[src/rtl/modn_updown_counter_cfg.sv]
`default_nettype none
// ============================================================================
//  Module   : modn_updown_counter_cfg
//  Purpose  : Parametrised mod-N up/down counter with enable, synchronous load,
//             and wrap / saturate / one-shot boundary modes with event pulses.
//  Revision : 1.0  initial release
// ============================================================================
module modn_updown_counter_cfg #(
   parameter int WIDTH     = 4,
   parameter int MODULUS   = 10,
   parameter int STEP      = 1,
   parameter int RESET_VAL = 0
) (
   input  logic             clk,
   input  logic             reset,
   input  logic             en,
   input  logic             up,
   input  logic [1:0]       mode,
   input  logic             load,
   input  logic [WIDTH-1:0] load_val,
   output logic [WIDTH-1:0] count,
   output logic             tc,
   output logic             ovf,
   output logic             unf,
   output logic             stopped,
   output logic             load_err
);

   localparam logic [WIDTH:0]   c_mod       = (WIDTH+1)'(MODULUS);
   localparam logic [WIDTH:0]   c_step      = (WIDTH+1)'(STEP);
   localparam logic [WIDTH-1:0] c_max       = WIDTH'(MODULUS - 1);
   localparam logic [WIDTH-1:0] c_reset_val = WIDTH'(RESET_VAL);

   localparam logic [1:0] c_mode_wrap    = 2'b00;
   localparam logic [1:0] c_mode_sat     = 2'b01;
   localparam logic [1:0] c_mode_oneshot = 2'b10;

   typedef enum logic [0:0] {
      RUN  = 1'b0,
      HALT = 1'b1
   } state_t;

   state_t           r_state;
   logic [WIDTH-1:0] r_count;
   logic             r_ovf;
   logic             r_unf;
   logic             r_load_err;

   logic [WIDTH:0]   w_count_ext;
   logic [WIDTH:0]   w_up_sum;
   logic             w_up_cross;
   logic             w_dn_cross;
   logic [WIDTH-1:0] w_up_wrap;
   logic [WIDTH-1:0] w_dn_wrap;
   logic [WIDTH-1:0] w_dn_diff;
   logic             w_load_over;
   logic [WIDTH-1:0] w_load_clamped;

   // All step arithmetic is one bit wider than the count so it cannot overflow.
   assign w_count_ext    = {1'b0, r_count};
   assign w_up_sum       = w_count_ext + c_step;
   assign w_up_cross     = (w_up_sum > {1'b0, c_max});
   assign w_dn_cross     = (w_count_ext < c_step);
   assign w_up_wrap      = WIDTH'(w_up_sum - c_mod);
   assign w_dn_wrap      = WIDTH'(w_count_ext + c_mod - c_step);
   assign w_dn_diff      = WIDTH'(w_count_ext - c_step);
   assign w_load_over    = ({1'b0, load_val} >= c_mod);
   assign w_load_clamped = w_load_over ? c_max : load_val;

   always_ff @(posedge clk or posedge reset) begin
      if (reset) begin
         r_state    <= RUN;
         r_count    <= c_reset_val;
         r_ovf      <= 1'b0;
         r_unf      <= 1'b0;
         r_load_err <= 1'b0;
      end else begin
         r_ovf      <= 1'b0;
         r_unf      <= 1'b0;
         r_load_err <= 1'b0;
         if (load) begin
            r_count    <= w_load_clamped;
            r_load_err <= w_load_over;
            r_state    <= RUN;
         end else if (en && (r_state == RUN)) begin
            if (up) begin
               if (w_up_cross) begin
                  // Saturate still flags ovf even when already sitting at the top.
                  r_ovf <= 1'b1;
                  case (mode)
                     c_mode_sat: r_count <= c_max;
                     c_mode_oneshot: begin
                        r_count <= c_max;
                        r_state <= HALT;
                     end
                     default: r_count <= w_up_wrap;
                  endcase
               end else begin
                  r_count <= w_up_sum[WIDTH-1:0];
               end
            end else begin
               if (w_dn_cross) begin
                  r_unf <= 1'b1;
                  case (mode)
                     c_mode_sat: r_count <= '0;
                     c_mode_oneshot: begin
                        r_count <= '0;
                        r_state <= HALT;
                     end
                     default: r_count <= w_dn_wrap;
                  endcase
               end else begin
                  r_count <= w_dn_diff;
               end
            end
         end
      end
   end

   assign count    = r_count;
   assign ovf      = r_ovf;
   assign unf      = r_unf;
   assign load_err = r_load_err;
   assign stopped  = (r_state == HALT);
   assign tc       = up ? (r_count == c_max) : (r_count == '0);

   // c_mode_wrap documents the default branch encoding (00 and 11 both wrap).
   logic w_mode_is_wrap;
   assign w_mode_is_wrap = (mode == c_mode_wrap);

   logic w_unused;
   assign w_unused = w_mode_is_wrap;

endmodule
`default_nettype wire

[config.mk]
export PLATFORM = asap7
export DESIGN_NAME = modn_updown_counter_cfg
export DESIGN_NICKNAME = d
export VERILOG_FILES = /design/src/rtl/modn_updown_counter_cfg.sv
export SDC_FILE = /design/constraint.sdc
export NUM_CORES = 1
export LEC_CHECK = 0
export ABC_AREA = 0
export BUFFER_PORTS_ARGS = -buffer_cell BUFx4_ASAP7_75t_R
export CORE_MARGIN = 1
export CORE_UTILIZATION = 50
export CORNER = BC
export DETAILED_ROUTE_END_ITERATION = 10
export PLACE_DENSITY = 0.82
export SKIP_LAST_GASP = 1
export SYNTH_ARGS = -nofsm -noshare
export SYNTH_HDL_FRONTEND = slang
export SYNTH_SLANG_ARGS = --single-unit
[constraint.sdc]
# times in ps, capacitances in fF
create_clock -name clk -period 340 [get_ports clk]
set_input_delay 0 -clock clk [delete_from_list [all_inputs] [get_ports clk]]
set_output_delay 0 -clock clk [all_outputs]
set_load 2 [all_outputs]
==> results.py, run 1 <==
metrics = {
    "power_and_ir_drop": {
        "vdd_drop_max_v": 0.00306,
        "p_leak_nw": 7.52,
        "p_per_area_nw_per_um2": 9620,
    },
    "route": {
        "dr.pass1.iters": 4,
        "drc_errors": 0,
        "vias": 890,
        "wl_um": 217,
        "ant_nets": 0,
        "drt_iter0_drc": 29,
        "vias_per_cell": 5.97,
        "post_drt_wl_per_cell_um": 1.46,
    },
    "placed_design": {
        "dpl_cell_area_um2": 13.1,
        "dpl_worst_slack_ps": 157,
        "gp_congestion": 0.476,
        "port_buffers": 19,
        "dp.final_hpwl_um": 170,
    },
    "worst_setup_path": {
        "r2r-end": "stopped",
        "cp_max_fo": 12,
        "endpoint_kind": "register",
        "critPathLaunchType": "register",
        "path_buf_inv": 1,
        "critPathRequiredTime_ps": 353,
        "slowest_delay_ps": 76,
        "cp_slowest_cell": "DFFASRHQNx1",
        "path_class": "register to register",
        "crit_path_cell_trace": "AND4x2, NOR2x1, OR5x1, AOI21x1, BUFx2",
        "crit_family": "simple AND/OR/NAND/NOR gates",
        "r2r-start": "count[0]",
        "arrival_ps": 213,
        "reg2reg_depth": 5,
        "reg2reg_setup_slack_ps": 140,
    },
    "final_layout": {
        "final_area_um2": 13.8,
        "fillers": 121,
        "antenna_cells": 0,
        "drive_above_1_share_pct": 40.2,
        "layout_commonest_cell": "BUFx4",
        "regArea_um2": 3.03,
        "area_growth_pct": 29.4,
        "final_cell_mix": "19 x BUFx4, 13 x INVx1, 10 x BUFx2",
        "nets": 130,
        "multiInputGateArea_um2": 6.14,
    },
    "min_path": {
        "min_from": "load_val[1]",
        "hold_path.class": "input port to register",
        "min_to": "load_err",
        "min_path_cells": 3,
    },
    "global_route": {
        "grtUsageTotal_pct": 6.67,
        "grt_max_degree": 16,
        "grt_pass1_wl_um": 364,
        "grt_remaining_overflow": 0,
        "m4_usage_pct": 1.67,
        "grt_util_m3_pct": 13.2,
        "grt.busiest_layer": "M2",
        "first_global_vias": 873,
        "m2_usage_pct": 13.8,
    },
    "synth": {
        "syn_area_per_cell_um2": 0.123,
        "synth_top_cell_by_area": "DFFASRHQNx1",
        "yosysSeqAreaShare_pct": 28.4,
        "ys_ff_latch": 8,
        "netlist_area_um2": 10.7,
        "synth_area_leaders": "DFFASRHQNx1 28%, OR3x1 7.4%, BUFx6f 5.5%",
        "synth.top_cell.area_share_pct": 28.4,
        "ys_types": 31,
        "yosysWarningCount": 1,
        "syn_inst": 87,
    },
    "timing": {
        "skew_ps": 1.61,
        "worst_hold_slack_ps": 6.64,
        "setup_viol": 0,
        "period_minus_slack_ps": 200,
        "rsz0062_at_grt": "false",
        "max_freq_ghz": 5.01,
        "worst_slew_pin_slew_ps": 84.8,
        "fin_ws_ps": 140,
        "finalHoldViolCount": 0,
        "setup_tns_ps": 0,
        "period_share_pct": 58.7,
        "finalMaxSlewViolations": 0,
        "maxSlewHeadroom_pct": 73.5,
    },
    "clocking": {
        "cts-root-buf": "BUFx2",
        "cts_tree": "built",
        "cts.sinks": 8,
        "cts_made_buffers": 3,
        "clk_latency_ps": 27,
        "cts_hold_buf": 7,
        "htreeDepth": 1,
        "path_clk_slew_ps": 12,
        "cts-resized-gates": 0,
        "clock_path_buffers": 2,
        "cts_setup_buffers": 0,
    },
    "die": {
        "die_area_um2": 43.8,
        "ioPinCount": 20,
        "core_area_um2": 19.8,
        "fp.dieW_um": 6.62,
        "start_util_pct": 53.8,
        "die_h_um": 6.62,
        "core.rowCount": 16,
    },
    "job": {
        "maxCapViolCount": 0,
    },
    "outcome": {
        "outcome": "finished clean",
    },
}
[tightest hold or removal path, cell delays in order]
cell    delay [ps]
BUFx4           16
OA21x2          17
BUFx2           12
[layout make-up]
cell class                      instances  share of cell area (%)
Timing Repair Buffer                   26                    17.7
Sequential cell                         8                    22.0
Inverter                               15                    4.96
Tap cell                               32                    6.76
Multi-Input combinational cell         57                    44.5
Tie cell                                8                    2.53
Clock buffer                            3                    1.58
[stage by stage]
stage | std cells | total power, mW | utilization, %
after floorplan | 94 | 0.0975 | -
after global placement | 139 | 0.107 | 66.0
after detailed placement | 139 | 0.108 | 66.0
after CTS | 149 | 0.132 | 69.6
after global routing | 149 | 0.137 | 69.6
final | 149 | 0.133 | 69.6
[routing by layer]
metal,vias up,wire [um]
M7,-,0
M6,0,0
M5,0,14
M4,12,22
M3,63,107
M2,460,72
M1,355,-
[power breakdown]
part	internal [mW]	total, mW	switching, mW
Combinational	0.0357	0.0646	0.0289
Sequential	0.0312	0.0448	0.0136
Clock	0.0118	0.0235	0.0116
Total	0.0787	0.133	0.0541
[sequential cells by signal, summed over array words and instances, names as in the netlist]
name,count
count,4
load_err,1
ovf,1
stopped,1
unf,1
[worst max-delay path by stage]
stage | from | endpoint | slack [ps] | cells after the start
4_1_cts | count[0] | stopped | 143 | 5
6_report | count[0] | stopped | 140 | 5
2_1_floorplan | count[0] | count[1] | 178 | 5
5_1_grt | count[0] | stopped | 136 | 5
3_3_place_gp | count[0] | count[1] | 159 | 4
3_5_place_dp | count[0] | count[1] | 157 | 4
[synth_stat cells, drive strengths merged]
cell / n
NOR2: 6
AOI21: 3
XOR2: 2
AO221: 1
AO31: 1
TIEHI: 1
AO21: 3
BUF: 6
AND3: 7
AND5: 3
AND2: 5
DFFASRHQN: 8
OAI21: 1
INV: 15
OA21: 3
OR3: 9
OR4: 3
AO22: 1
OR5: 1
XNOR2: 1
NAND2: 1
OA33: 1
AND4: 4
AO32: 1
[cells by family after synthesis]
| family | after synthesis | synth area share, % |
|---|---|---|
| AO/OA/AOI/OAI | 15 | 17.1 |
| AND/OR/NAND/NOR | 39 | 35.8 |
| other | 1 | 0.410 |
| flip-flops | 8 | 28.4 |
| XOR/XNOR | 3 | 4.64 |
| buffers and inverters | 21 | 13.7 |
(Power assumes the default switching activity.)
==> run 2, diff against run 1 <==
--- a/config.mk
+++ b/config.mk
@@ -8,7 +8,7 @@
 export ABC_AREA = 0
 export BUFFER_PORTS_ARGS = -buffer_cell BUFx4_ASAP7_75t_R
 export CORE_MARGIN = 1
-export CORE_UTILIZATION = 50
+export CORE_UTILIZATION = 48
 export CORNER = BC
 export DETAILED_ROUTE_END_ITERATION = 10
 export PLACE_DENSITY = 0.82
==> constraint.sdc (replaced) <==
# times in ps, capacitances in fF
create_clock -name clk -period 180 [get_ports clk]
set_input_delay 0 -clock clk [delete_from_list [all_inputs] [get_ports clk]]
set_output_delay 0 -clock clk [all_outputs]
set_load 2 [all_outputs]
==> run 2 against run 1 <==
  * First-iteration DRC count decreased by 31%
  * Via count increased by 2.2%
  * Sequential share of layout area decreased by 0.89 points
  * Total power increased by 97%
  * Non-clock buffer count increased by 6
  * Die area increased by 2.9%
  * Global-route usage decreased by 0.20 points
  * Final cell count increased by 5.4%
  * Sequential cell count unchanged
  * Worst hold slack got worse by 3.1 ps
  * Combinational power increased by 130%
  * Final area increased by 4.2%
  * Critical path type is now register to output port
  * Critical endpoint is now tc
  * Largest cell class unchanged
  * Highest routed layer unchanged
==> results.py, run 2 (synthesized netlist as in run 1, its figures left out) <==
metrics = {
    "timing": {
        "period_share_pct": 97.2,
        "rsz0062_at_grt": "false",
        "setup_viol": 0,
        "finalHoldViolCount": 0,
        "max_freq_ghz": 5.72,
        "skew_ps": 1.38,
        "worst_slew_pin_slew_ps": 55.9,
        "maxSlewHeadroom_pct": 82.5,
        "finalMaxSlewViolations": 0,
        "period_minus_slack_ps": 175,
        "setup_tns_ps": 0,
    },
    "worst_setup_path": {
        "cp_max_fo": 7,
        "reg2reg_depth": 4,
        "endpoint_kind": "output port",
        "cp-startpoint": "count[0]",
        "path_class": "register to output port",
        "arrival_ps": 175,
        "critPathRequiredTime_ps": 180,
        "r2r-end": "count[1]",
        "r2r-start": "count[2]",
        "critPathLaunchType": "register",
        "reg2reg_setup_slack_ps": 10,
    },
    "placed_design": {
        "gp_congestion": 0.486,
        "port_buffers": 19,
        "dp.final_hpwl_um": 169,
        "dp.cells": 147,
    },
    "route": {
        "drt-m2-wl_um": 68,
        "dr_wl_m4_um": 26,
        "wl_um": 212,
        "drc_errors": 0,
        "wl_m3_um": 102,
        "dr.pass1.iters": 2,
        "vias": 910,
        "post_drt_wl_per_cell_um": 1.35,
        "ant_nets": 0,
        "vias_per_cell": 5.80,
        "drt_iter0_drc": 20,
    },
    "die": {
        "core.rowCount": 17,
        "die_h_um": 6.72,
        "die_area_um2": 45.1,
        "core_area_um2": 21.3,
        "ioPinCount": 20,
        "fp.dieW_um": 6.72,
        "start_util_pct": 50.1,
    },
    "power_and_ir_drop": {
        "p_leak_nw": 7.94,
        "p_per_area_nw_per_um2": 18200,
        "clkPwrFrac_pct": 16.4,
        "p_seq_share_pct": 26.8,
        "swShare_pct": 39.4,
        "vdd_drop_max_v": 0.00617,
        "internal_power_mw": 0.159,
        "p_switching_mw": 0.103,
        "combPwrFrac_pct": 56.8,
    },
    "final_layout": {
        "final_cell_mix": "19 x BUFx4, 13 x INVx1, 10 x BUFx2",
        "nets": 136,
        "fillers": 116,
        "fin_cells": 157,
        "area_growth_pct": 34.8,
        "layout_commonest_cell": "BUFx4",
        "drive_above_1_share_pct": 43.1,
        "antenna_cells": 0,
        "largest_reg_flops": 4,
    },
    "min_path": {
        "min_path_cells": 3,
        "min_from": "load",
        "min_to": "stopped",
        "hold_path.class": "input port to register",
    },
    "job": {
        "maxCapViolCount": 0,
    },
    "clocking": {
        "cts_setup_buffers": 0,
        "path_clk_slew_ps": 11,
        "clk_latency_ps": 27,
        "cts_made_buffers": 3,
        "cts_hold_buf": 7,
        "cts_tree": "built",
        "cts.sinks": 8,
        "htreeDepth": 1,
        "cts-root-buf": "BUFx2",
        "clock_path_buffers": 2,
        "cts-resized-gates": 0,
    },
    "global_route": {
        "grt_max_degree": 16,
        "grtUsageTotal_pct": 6.46,
        "grt_pass1_wl_um": 365,
        "first_global_vias": 868,
        "grt_remaining_overflow": 0,
    },
    "outcome": {
        "outcome": "finished clean",
    },
}
-- run 2: changes by cell type in the layout (fill, tap and decap cells not counted) --
cell   change
BUFx3      +6
-- run 2: how the worst max path moves through the flow --
stage	end	slack, ps	depth (start not counted)
6_report	tc	5	5
5_1_grt	tc	0.2	5
4_1_cts	tc	5	5
3_5_place_dp	count[1]	12	4
3_3_place_gp	count[1]	14	4
2_1_floorplan	count[1]	18	5
-- run 2: per-layer routing --
| metal | vias to the layer above | GRT usage, % | share of wire (%) |
|---|---|---|---|
| M5 | 0 | 4.18 | 6.6 |
| M6 | 0 | 0 | 0 |
| M7 | - | 0 | 0 |
| M4 | 16 | 1.46 | 12 |
| M3 | 71 | 12.8 | 48 |
| M2 | 455 | 13.2 | 32 |
| M1 | 368 | - | - |
-- run 2: final cells by class --
| cell class | count | area (um2) | share of cell area (%) |
|---|---|---|---|
| multi-input cells | 57 | 6.14 | 42.7 |
| flip-flops and latches | 8 | 3.03 | 21.1 |
| repair buffers | 32 | 2.97 | 20.7 |
| well taps | 34 | 0.991 | 6.89 |
| inverters | 15 | 0.685 | 4.76 |
| tie cells | 8 | 0.350 | 2.43 |
| clock buffers | 3 | 0.219 | 1.52 |
-- run 2: worst max-delay path, cell delays in order (launching register included) --
cell         delay [ps]
DFFASRHQNx1          62
BUFx3                24
INVx1                10
OR3x1                23
AOI21x1               8
BUFx4                19
-- run 2: power groups by stage --
stage                     clock [mW]  combinational, mW  sequential (mW)
after global placement             0              0.144           0.0711
after global routing          0.0451              0.154           0.0709
after floorplan                    0              0.119           0.0648
after detailed placement           0              0.144           0.0714
final                         0.0429              0.149           0.0702
after CTS                     0.0432              0.148           0.0703
-- run 2: metrics by stage --
| step | area, um2 | utilization [%] | setup slack [ps] | power [mW] | hold WS [ps] |
|---|---|---|---|---|---|
| after floorplan | 11.0 | - | 17.9 | 0.184 | -2.73 |
| after global placement | 13.7 | 64.1 | 13.8 | 0.216 | 15.5 |
| after detailed placement | 13.7 | 64.1 | 12.2 | 0.216 | 15.4 |
| after CTS | 14.4 | 67.5 | 4.52 | 0.262 | 1.91 |
| after global routing | 14.4 | 67.5 | 0.152 | 0.270 | 3.38 |
| final | 14.4 | 67.5 | 5.11 | 0.262 | 3.51 |
==> run 3, diff against run 2 <==
--- a/config.mk
+++ b/config.mk
@@ -6,7 +6,7 @@
 export NUM_CORES = 1
 export LEC_CHECK = 0
 export ABC_AREA = 0
-export BUFFER_PORTS_ARGS = -buffer_cell BUFx4_ASAP7_75t_R
+export BUFFER_PORTS_ARGS = -buffer_cell BUFx2_ASAP7_75t_R
 export CORE_MARGIN = 1
 export CORE_UTILIZATION = 48
 export CORNER = BC
==> run 3 against run 2 <==
  * Wire length up 4.7%
  * Sequential power down 8.0%
  * Clock power up 3%
  * Worst hold slack worse by 2.3 ps
  * First-iteration DRC count down 5.0%
  * Final cell count unchanged
  * Non-clock buffer count unchanged
  * Maximum frequency down 1.2%
  * Global-route usage up 0.29 points
  * Total power about the same
  * Critical path depth up 1
  * Final area down 2.6%
  * Largest power group unchanged
  * Highest routed layer unchanged
==> results.py, run 3 (synthesized netlist as in run 1, its figures left out) <==
metrics = {
    "final_layout": {
        "largest_reg_flops": 4,
        "nets": 136,
        "drive_above_1_share_pct": 43.1,
        "area_growth_pct": 31.3,
        "layout_commonest_cell": "BUFx2",
        "final_cell_mix": "29 x BUFx2, 13 x INVx1, 9 x OR3x1",
        "antenna_cells": 0,
    },
    "outcome": {
        "outcome": "finished clean",
    },
    "timing": {
        "finalMaxSlewViolations": 0,
        "worst_hold_slack_ps": 1.20,
        "maxSlewHeadroom_pct": 85.1,
        "worst_slew_pin_slew_ps": 47.8,
        "setup_tns_ps": 0,
        "fin_ws_ps": 3.03,
        "rsz0062_at_grt": "false",
        "period_share_pct": 98.3,
        "finalHoldViolCount": 0,
        "period_minus_slack_ps": 177,
        "skew_ps": 1.31,
        "max_freq_ghz": 5.65,
        "setup_viol": 0,
    },
    "route": {
        "drc_errors": 0,
        "dr_wl_m4_um": 20,
        "vias": 915,
        "drt-m2-wl_um": 68,
        "wl_um": 222,
        "post_drt_wl_per_cell_um": 1.41,
        "ant_nets": 0,
        "dr.pass1.iters": 3,
        "vias_per_cell": 5.83,
        "wl_m3_um": 118,
        "drt_iter0_drc": 19,
    },
    "clocking": {
        "clk_latency_ps": 27,
        "htreeDepth": 1,
        "cts_made_buffers": 3,
        "cts.sinks": 8,
        "clock_path_buffers": 2,
        "cts-root-buf": "BUFx2",
        "cts_tree": "built",
        "path_clk_slew_ps": 11,
    },
    "power_and_ir_drop": {
        "vdd_drop_max_v": 0.00918,
        "internal_power_mw": 0.155,
        "p_per_area_nw_per_um2": 18700,
        "swShare_pct": 40.8,
        "combPwrFrac_pct": 58.4,
        "p_leak_nw": 7.62,
        "clkPwrFrac_pct": 17.0,
        "p_seq_share_pct": 24.7,
        "p_switching_mw": 0.107,
    },
    "placed_design": {
        "dp.final_hpwl_um": 176,
        "port_buffers": 19,
        "gp_congestion": 0.483,
        "dpl_worst_slack_ps": 14.0,
    },
    "die": {
        "core.rowCount": 17,
        "fp.dieW_um": 6.72,
        "die_area_um2": 45.1,
        "core_area_um2": 21.3,
        "ioPinCount": 20,
        "start_util_pct": 50.1,
        "die_h_um": 6.72,
    },
    "worst_setup_path": {
        "critPathLaunchType": "register",
        "critPathRequiredTime_ps": 194,
        "arrival_ps": 191,
        "path_buf_inv": 2,
        "cp_slowest_cell": "DFFASRHQNx1",
        "crit_family": "simple AND/OR/NAND/NOR gates",
        "cp_max_fo": 12,
        "endpoint_kind": "register",
        "crit_path_cell_trace": "BUFx6f, AND4x2, NOR2x1, OR5x1, AOI21x1, BUFx2",
        "path_class": "register to register",
        "slowest_delay_ps": 42,
    },
    "job": {
        "maxCapViolCount": 0,
    },
    "global_route": {
        "grtUsageTotal_pct": 6.75,
        "grt_remaining_overflow": 0,
        "grt_pass1_wl_um": 379,
        "grt_max_degree": 16,
        "first_global_vias": 924,
    },
    "min_path": {
        "hold_path.class": "input port to register",
    },
}
==> run 3: changes by cell type in the layout (fill, tap and decap cells not counted) <==
cell,previous run,this run
BUFx4,19,0
BUFx2,10,29
BUFx6f,0,3
BUFx3,6,3
==> run 3: path summary, 6_finish.rpt <==
| kind | startpoint | end | slack (ps) | depth (start not counted) |
|---|---|---|---|---|
| worst max-delay path | count[0] | stopped | 3 | 6 |
| worst min-delay path | load_val[2] | load_err | 1 | 3 |
| worst max register to register | count[0] | stopped | 3 | 6 |
| worst min register to register | stopped | stopped | 56 | 2 |
| max in group asynchronous | reset | unf | 165 | 4 |
| min in group asynchronous | reset | load_err | 5 | 4 |
==> run 3: worst min-delay path, delay by kind of cell <==
kind                   cells  cell delay (ps)
buffers and inverters      2               24
AO/OA/AOI/OAI              1               17
==> run 3: timing repair <==
action	in CTS	in global routing
setup buffers	0	1
endpoints found under the setup margin	0	1
gates resized for setup	0	2
hold buffers	7	0
hold endpoints to repair	11	0
==> run 3: cell type report <==
type,count,area [um2]
clock buffers,3,0.219
fillers,121,7.30
inverters,15,0.685
multi-input cells,57,6.14
flip-flops and latches,8,3.03
well taps,34,0.991
tie cells,8,0.350
repair buffers,32,2.60
==> run 3: power by group through the flow <==
stage	clock network, mW	logic [mW]	registers [mW]
after CTS	0.0439	0.143	0.0668
after floorplan	0	0.119	0.0648
after global placement	0	0.138	0.0673
final	0.0444	0.153	0.0646
after detailed placement	0	0.140	0.0676
after global routing	0.0462	0.158	0.0649
==> run 3: stage by stage <==
stage                     cells  power, mW  utilization, %  area, um2
after CTS                   156      0.254            64.8       13.8
final                       157      0.262            65.7       14.0
after floorplan              94      0.184               -       11.0
after global routing        157      0.269            65.7       14.0
after global placement      146      0.206            61.4       13.1
after detailed placement    146      0.207            61.4       13.1
==> run 3: layer usage <==
metal  share of wire, %  vias up  global-route usage (%)
M1                    -      367                       -
M2                   31      468                    12.7
M3                   53       65                    14.9
M4                  9.0       15                    1.65
M5                  5.9        0                    3.48
M6                    0        0                       0
M7                    0        -                       0
